<file path="src/rtl/vga_pkg.sv">
// Shared VGA timing constants and colour types
// for the 640x480@60 raster pipeline.
package vga_pkg;

  localparam int CNT_W = 10;
  localparam int FCNT_W = 8;

  localparam int H_DISPLAY_DEF = 640;
  localparam int H_FRONT_DEF = 16;
  localparam int H_SYNC_DEF = 96;
  localparam int H_BACK_DEF = 48;

  localparam int V_DISPLAY_DEF = 480;
  localparam int V_FRONT_DEF = 10;
  localparam int V_SYNC_DEF = 2;
  localparam int V_BACK_DEF = 33;

  localparam int H_TOTAL_DEF = H_DISPLAY_DEF +
    H_FRONT_DEF + H_SYNC_DEF + H_BACK_DEF;
  localparam int V_TOTAL_DEF = V_DISPLAY_DEF +
    V_FRONT_DEF + V_SYNC_DEF + V_BACK_DEF;

  typedef logic [1:0] color_t;

  typedef struct packed {
    color_t r;
    color_t g;
    color_t b;
  } rgb_t;

endpackage

</file>
<file path="src/rtl/vga_axis_counter.sv">
// One raster axis: wrapping counter plus
// display-window and sync-window decode.
module vga_axis_counter
  import vga_pkg::*;
#(
  parameter int DISPLAY = 640,
  parameter int FRONT = 16,
  parameter int SYNC = 96,
  parameter int BACK = 48
) (
  input  logic             clk,
  input  logic             rst_n,
  input  logic             enable,
  output logic [CNT_W-1:0] count,
  output logic             wrap,
  output logic             in_display,
  output logic             in_sync
);

  localparam int TOTAL = DISPLAY + FRONT + SYNC + BACK;
  localparam int SYNC_LO = DISPLAY + FRONT;
  localparam int SYNC_HI = SYNC_LO + SYNC;

  if (TOTAL > (1 << CNT_W)) begin : g_chk
    $error("axis total exceeds 10-bit counter");
  end

  logic [CNT_W-1:0] r_count;
  logic             w_last;

  assign w_last = (r_count == CNT_W'(TOTAL - 1));

  always_ff @(posedge clk or negedge rst_n) begin
    if (!rst_n) begin
      r_count <= '0;
    end else if (enable) begin
      r_count <= w_last ? '0 : r_count + 1'b1;
    end
  end

  assign count = r_count;
  assign wrap = enable & w_last;
  assign in_display = (r_count < CNT_W'(DISPLAY));
  assign in_sync = (r_count >= CNT_W'(SYNC_LO)) &&
                   (r_count < CNT_W'(SYNC_HI));

endmodule

</file>
<file path="src/rtl/vga_timing_gen.sv">
// VGA raster timing and blanking; define VGA_OUT_REG_EN
// to register syncs, display_on and colour (+1 clk).
module vga_timing_gen
  import vga_pkg::*;
#(
  parameter int H_DISPLAY = H_DISPLAY_DEF,
  parameter int H_FRONT = H_FRONT_DEF,
  parameter int H_SYNC = H_SYNC_DEF,
  parameter int H_BACK = H_BACK_DEF,
  parameter int V_DISPLAY = V_DISPLAY_DEF,
  parameter int V_FRONT = V_FRONT_DEF,
  parameter int V_SYNC = V_SYNC_DEF,
  parameter int V_BACK = V_BACK_DEF,
  parameter bit SYNC_ACTIVE_HIGH = 1'b0
) (
  input  logic              clk,
  input  logic              rst_n,
  input  logic [1:0]        r_in,
  input  logic [1:0]        g_in,
  input  logic [1:0]        b_in,
  output logic [CNT_W-1:0]  pix_x,
  output logic [CNT_W-1:0]  pix_y,
  output logic              display_on,
  output logic              hsync,
  output logic              vsync,
  output logic              line_start,
  output logic              frame_start,
  output logic [FCNT_W-1:0] frame_cnt,
  output logic [1:0]        r_out,
  output logic [1:0]        g_out,
  output logic [1:0]        b_out
);

  logic [CNT_W-1:0]  w_h;
  logic [CNT_W-1:0]  w_v;
  logic              w_h_wrap;
  logic              w_v_wrap;
  logic              w_h_disp;
  logic              w_v_disp;
  logic              w_h_sync;
  logic              w_v_sync;
  logic              w_de;
  logic              w_hs;
  logic              w_vs;
  rgb_t              w_in;
  rgb_t              w_rgb;
  rgb_t              w_pin;
  logic [FCNT_W-1:0] r_frame_cnt;

  vga_axis_counter #(
    .DISPLAY(H_DISPLAY),
    .FRONT  (H_FRONT),
    .SYNC   (H_SYNC),
    .BACK   (H_BACK)
  ) u_h (
    .clk       (clk),
    .rst_n     (rst_n),
    .enable    (1'b1),
    .count     (w_h),
    .wrap      (w_h_wrap),
    .in_display(w_h_disp),
    .in_sync   (w_h_sync)
  );

  vga_axis_counter #(
    .DISPLAY(V_DISPLAY),
    .FRONT  (V_FRONT),
    .SYNC   (V_SYNC),
    .BACK   (V_BACK)
  ) u_v (
    .clk       (clk),
    .rst_n     (rst_n),
    .enable    (w_h_wrap),
    .count     (w_v),
    .wrap      (w_v_wrap),
    .in_display(w_v_disp),
    .in_sync   (w_v_sync)
  );

  always_ff @(posedge clk or negedge rst_n) begin
    if (!rst_n) begin
      r_frame_cnt <= '0;
    end else if (w_v_wrap) begin
      r_frame_cnt <= r_frame_cnt + 1'b1;
    end
  end

  assign pix_x = w_h;
  assign pix_y = w_v;
  assign frame_cnt = r_frame_cnt;
  assign line_start = (w_h == '0);
  assign frame_start = line_start && (w_v == '0);

  // Idle level is the inverse of the asserted level.
  assign w_de = w_h_disp & w_v_disp;
  assign w_hs = ~(w_h_sync ^ SYNC_ACTIVE_HIGH);
  assign w_vs = ~(w_v_sync ^ SYNC_ACTIVE_HIGH);
  assign w_in = {r_in, g_in, b_in};
  assign w_rgb = w_de ? w_in : '0;

`ifdef VGA_OUT_REG_EN
  logic r_de;
  logic r_hs;
  logic r_vs;
  rgb_t r_rgb;

  always_ff @(posedge clk or negedge rst_n) begin
    if (!rst_n) begin
      r_de  <= 1'b0;
      r_hs  <= ~SYNC_ACTIVE_HIGH;
      r_vs  <= ~SYNC_ACTIVE_HIGH;
      r_rgb <= '0;
    end else begin
      r_de  <= w_de;
      r_hs  <= w_hs;
      r_vs  <= w_vs;
      r_rgb <= w_rgb;
    end
  end

  assign display_on = r_de;
  assign hsync = r_hs;
  assign vsync = r_vs;
  assign w_pin = r_rgb;
`else
  assign display_on = w_de;
  assign hsync = w_hs;
  assign vsync = w_vs;
  assign w_pin = w_rgb;
`endif

  assign r_out = w_pin.r;
  assign g_out = w_pin.g;
  assign b_out = w_pin.b;

endmodule

</file>
<file path="config.mk">
export PLATFORM = asap7
export DESIGN_NAME = vga_timing_gen
export DESIGN_NICKNAME = d
export VERILOG_FILES = /design/src/rtl/vga_pkg.sv /design/src/rtl/vga_axis_counter.sv /design/src/rtl/vga_timing_gen.sv
export SDC_FILE = /design/constraint.sdc
export NUM_CORES = 1
export LEC_CHECK = 0
export BUFFER_PORTS_ARGS = -buffer_cell BUFx2_ASAP7_75t_R
export CAP_MARGIN = 10
export CELL_PAD_IN_SITES_DETAIL_PLACEMENT = 1
export CELL_PAD_IN_SITES_GLOBAL_PLACEMENT = 1
export CORE_MARGIN = 1
export CORE_UTILIZATION = 40
export CORNER = BC
export DETAILED_ROUTE_END_ITERATION = 12
export PLACE_DENSITY = 0.87
export SLEW_MARGIN = 20
export SYNTH_ARGS = -nofsm -noshare
export SYNTH_HDL_FRONTEND = slang
export SYNTH_SLANG_ARGS = --single-unit
</file>
<file path="constraint.sdc">
# times in ps, capacitances in fF
create_clock -name clk -period 250 [get_ports clk]
set_input_delay 25 -clock clk [delete_from_list [all_inputs] [get_ports clk]]
set_output_delay 25 -clock clk [all_outputs]
set_load 1 [all_outputs]
</file>
==> impl_metrics.tcl <==
set metrics [dict create \
    viasPerCell 5.73 \
    critical_path_required_ps 277 \
    grtUsagem3_pct 13.3 \
    power.density_cell_area_mw_per_mm2 6590 \
    fin_hold_ws_ps 6.44 \
    final.setup_skew_ps 4.14 \
    htreeDepth 1 \
    sum_of_negative_setup_slack_ps 0 \
    drv.max_cap_violation_count 0 \
    fin_ws_ps 19.0 \
    grt.m4_usage_pct 1.77 \
    detail_route.drc_violations 0 \
    clock_latency_ps 39 \
    first_global_vias 1714 \
    cts_post_setup_buffers_inserted 0 \
    drt-wirelength-per-cell_um 1.59 \
    die-height_um 9.64 \
    wire_length_after_detailed_routing_um 464 \
    postCtsResizedCells 0 \
    final_number_of_max_transition_violations 0 \
    hpwlAfterDp_um 380 \
    num-fill-cells 399 \
    die_width_um 9.64 \
    final_hold_viol_count 0 \
    timing.setup.critical_path_class "reg -> reg" \
    clockBufferDepth 2 \
    gr-total-overflow 0 \
    port_buffers 46 \
    drt_iter0_drc 35 \
    synth-seq-area-share_pct 45.5 \
    syn-instance-count 161 \
    die_area_sq_um 92.9 \
    transition_at_the_pin_with_the_smallest_max_transition_slack_ps 88.4 \
    initial_utilization_pct 42.3 \
    synth_seq_cells 28 \
    boundaryPins 47 \
    holdCritPathClass "in -> async" \
    synth.distinct_cells 26 \
    fin_util_pct 54.0 \
    rsz0062_at_grt "no" \
    period_minus_slack_ps 231 \
    highest_net_fanout_along_the_worst_path 14 \
    grt_pass1_wl_um 759 \
    timing.critical_path.from_type "flip-flop" \
    clock_edge_transition_at_the_registers_on_the_reported_setup_and_hold_paths_ps 35 \
    grt_max_degree 29 \
    area_delta_synth_final_pct 27.6 \
    num_antenna_cells 0 \
    cts_tree "done" \
    route.antenna.remaining_nets 0 \
    sequential_cell_area_sq_um 10.6 \
    leakage_dissipation_nw 16.1 \
    multi_input_area_sq_um 10.7 \
    post_synth.cell_area_avg_sq_um 0.145 \
    layout_worst_path_cycle_share_pct 92.4 \
    run_status "complete, no violations" \
    vias 1667 \
    syn_area_sq_um 23.3 \
    gr-usage-m2_pct 13.7 \
    placement_rows 27 \
    postSynth.asyncResetShare_pct 100 \
    worst_ep_arrival_time_ps 258 \
    max_freq_mhz 4330 \
    dp_worst_setup_slack_ps 24.2 \
    grt_util_all_layers_pct 6.51 \
    cts-buffers-inserted 3 \
    nNetsFinal 246 \
    fp.coreArea_sq_um 55.1 \
    cts.sinks 28 \
    ys.warnings.count 1 \
    root_buffer "BUFx2" \
    drtPass1Iterations 3 \
    setup_viol_count_final 0 \
    grt_busiest_layer "M2" \
    worst_slew_margin_rel_pct 72.4 \
    synth_top_flop_cell "DFFASRHQNx1" \
    p_total_w 0.000196 \
    cts.hold.buffers_added 1 \
    timing.critical_path.to_type "flip-flop" \
    drive_gt1_share_pct 37.1 \
    reg2reg_depth 4 \
    ir_worst_vdd_mv 1.78 \
    gp_routability_congestion 0.511 \
]
==> stage by stage <==
stage               cells  cell area (sq um)
global placement      286               29.3
global route          291               29.8
finish                291               29.8
floorplan             188               24.5
CTS                   291               29.8
detailed placement    286               29.3
==> power breakdown <==
| group | switching (W) | internal, W |
|---|---|---|
| sequential | 0 | 0.0000964 |
| combinational | 0.00000907 | 0.00000541 |
| clock | 0.0000508 | 0.0000346 |
| total | 0.0000599 | 0.000136 |
==> per-layer routing <==
layer | share of wire (%) | wire [um]
M6 | 0 | 0
M5 | 5.0 | 23
M2 | 38 | 174
M3 | 49 | 228
M7 | 0 | 0
M4 | 8.0 | 37
==> Yosys cell counts, types with 2 or more instances <==
| cell | instances | area share, % |
|---|---|---|
| INVx1 | 29 | 5.4 |
| DFFASRHQNx1 | 28 | 46 |
| OR3x1 | 12 | 4.5 |
| AND2x2 | 11 | 4.1 |
| XNOR2x2 | 10 | 6.9 |
| OR4x1 | 9 | 3.9 |
| AND3x1 | 7 | 2.6 |
| BUFx2 | 7 | 2.2 |
| XNOR2x1 | 7 | 5.3 |
| AO21x1 | 6 | 2.3 |
| OR2x2 | 6 | 2.3 |
| OR5x1 | 6 | 3.0 |
| AND4x1 | 4 | 1.8 |
| OAI21x1 | 3 | 1.5 |
| AND5x1 | 2 | 1.0 |
| NAND3x1 | 2 | 1.4 |
| NOR2x1 | 2 | 0.75 |
| OA21x2 | 2 | 0.88 |
==> worst paths after layout <==
path                         startpoint           end  slack (ps)
max                        u_h.count[1]  frame_cnt[7]          19
min                               rst_n  frame_cnt[3]           6
max reg2reg                u_h.count[1]  frame_cnt[7]          19
min reg2reg                frame_cnt[1]  frame_cnt[1]          45
max in group asynchronous         rst_n  u_h.count[6]         223
min in group clk           frame_cnt[1]  frame_cnt[1]          45
==> cells by family (layout without fill, tap and decap cells) <==
| kind of cell | after synthesis | in the layout | synth area share (%) |
|---|---|---|---|
| other cells | 1 | 28 | 0.188 |
| buf+inv | 37 | 86 | 8.25 |
| simple gates | 63 | 63 | 26.4 |
| xor+xnor | 18 | 18 | 12.8 |
| compound gates | 14 | 14 | 6.88 |
| flops | 28 | 28 | 45.5 |
==> sequential cells by signal, summed over array words and instances, names as in the netlist <==
name       cells
u_v.count     10
frame_cnt      8
u_h.count     10
==> placed cells by master (no fill, tap or decap), drive strengths merged <==
cell        n
OR4         9
AND5        2
XNOR2      17
NOR2        2
OA21        2
OR2         6
AOI211      1
BUF        57
AND3        7
OR3        12
AO21        6
NAND3       2
OAI21       3
NAND2       1
AND4        4
OR5         6
NOR3        1
XOR2        1
DFFASRHQN  28
AO31        1
AOI21       1
INV        29
AND2       11
TIEHI      28
==> worst max-delay path, stage by stage (launching register included) <==
cell         delay, ps
DFFASRHQNx1         57
OR5x1               38
OR5x1               60
OR5x1               40
XNOR2x2             22
==> cell type report <==
cell class,instances,share of cell area [%]
tie,28,4.11
inverter,29,4.26
clock buffer,4,1.32
multi-input combinational,95,36.1
tap,54,5.29
timing repair buffer,53,13.3
sequential,28,35.7
No activity file was read; power rests on OpenSTA's default activity.
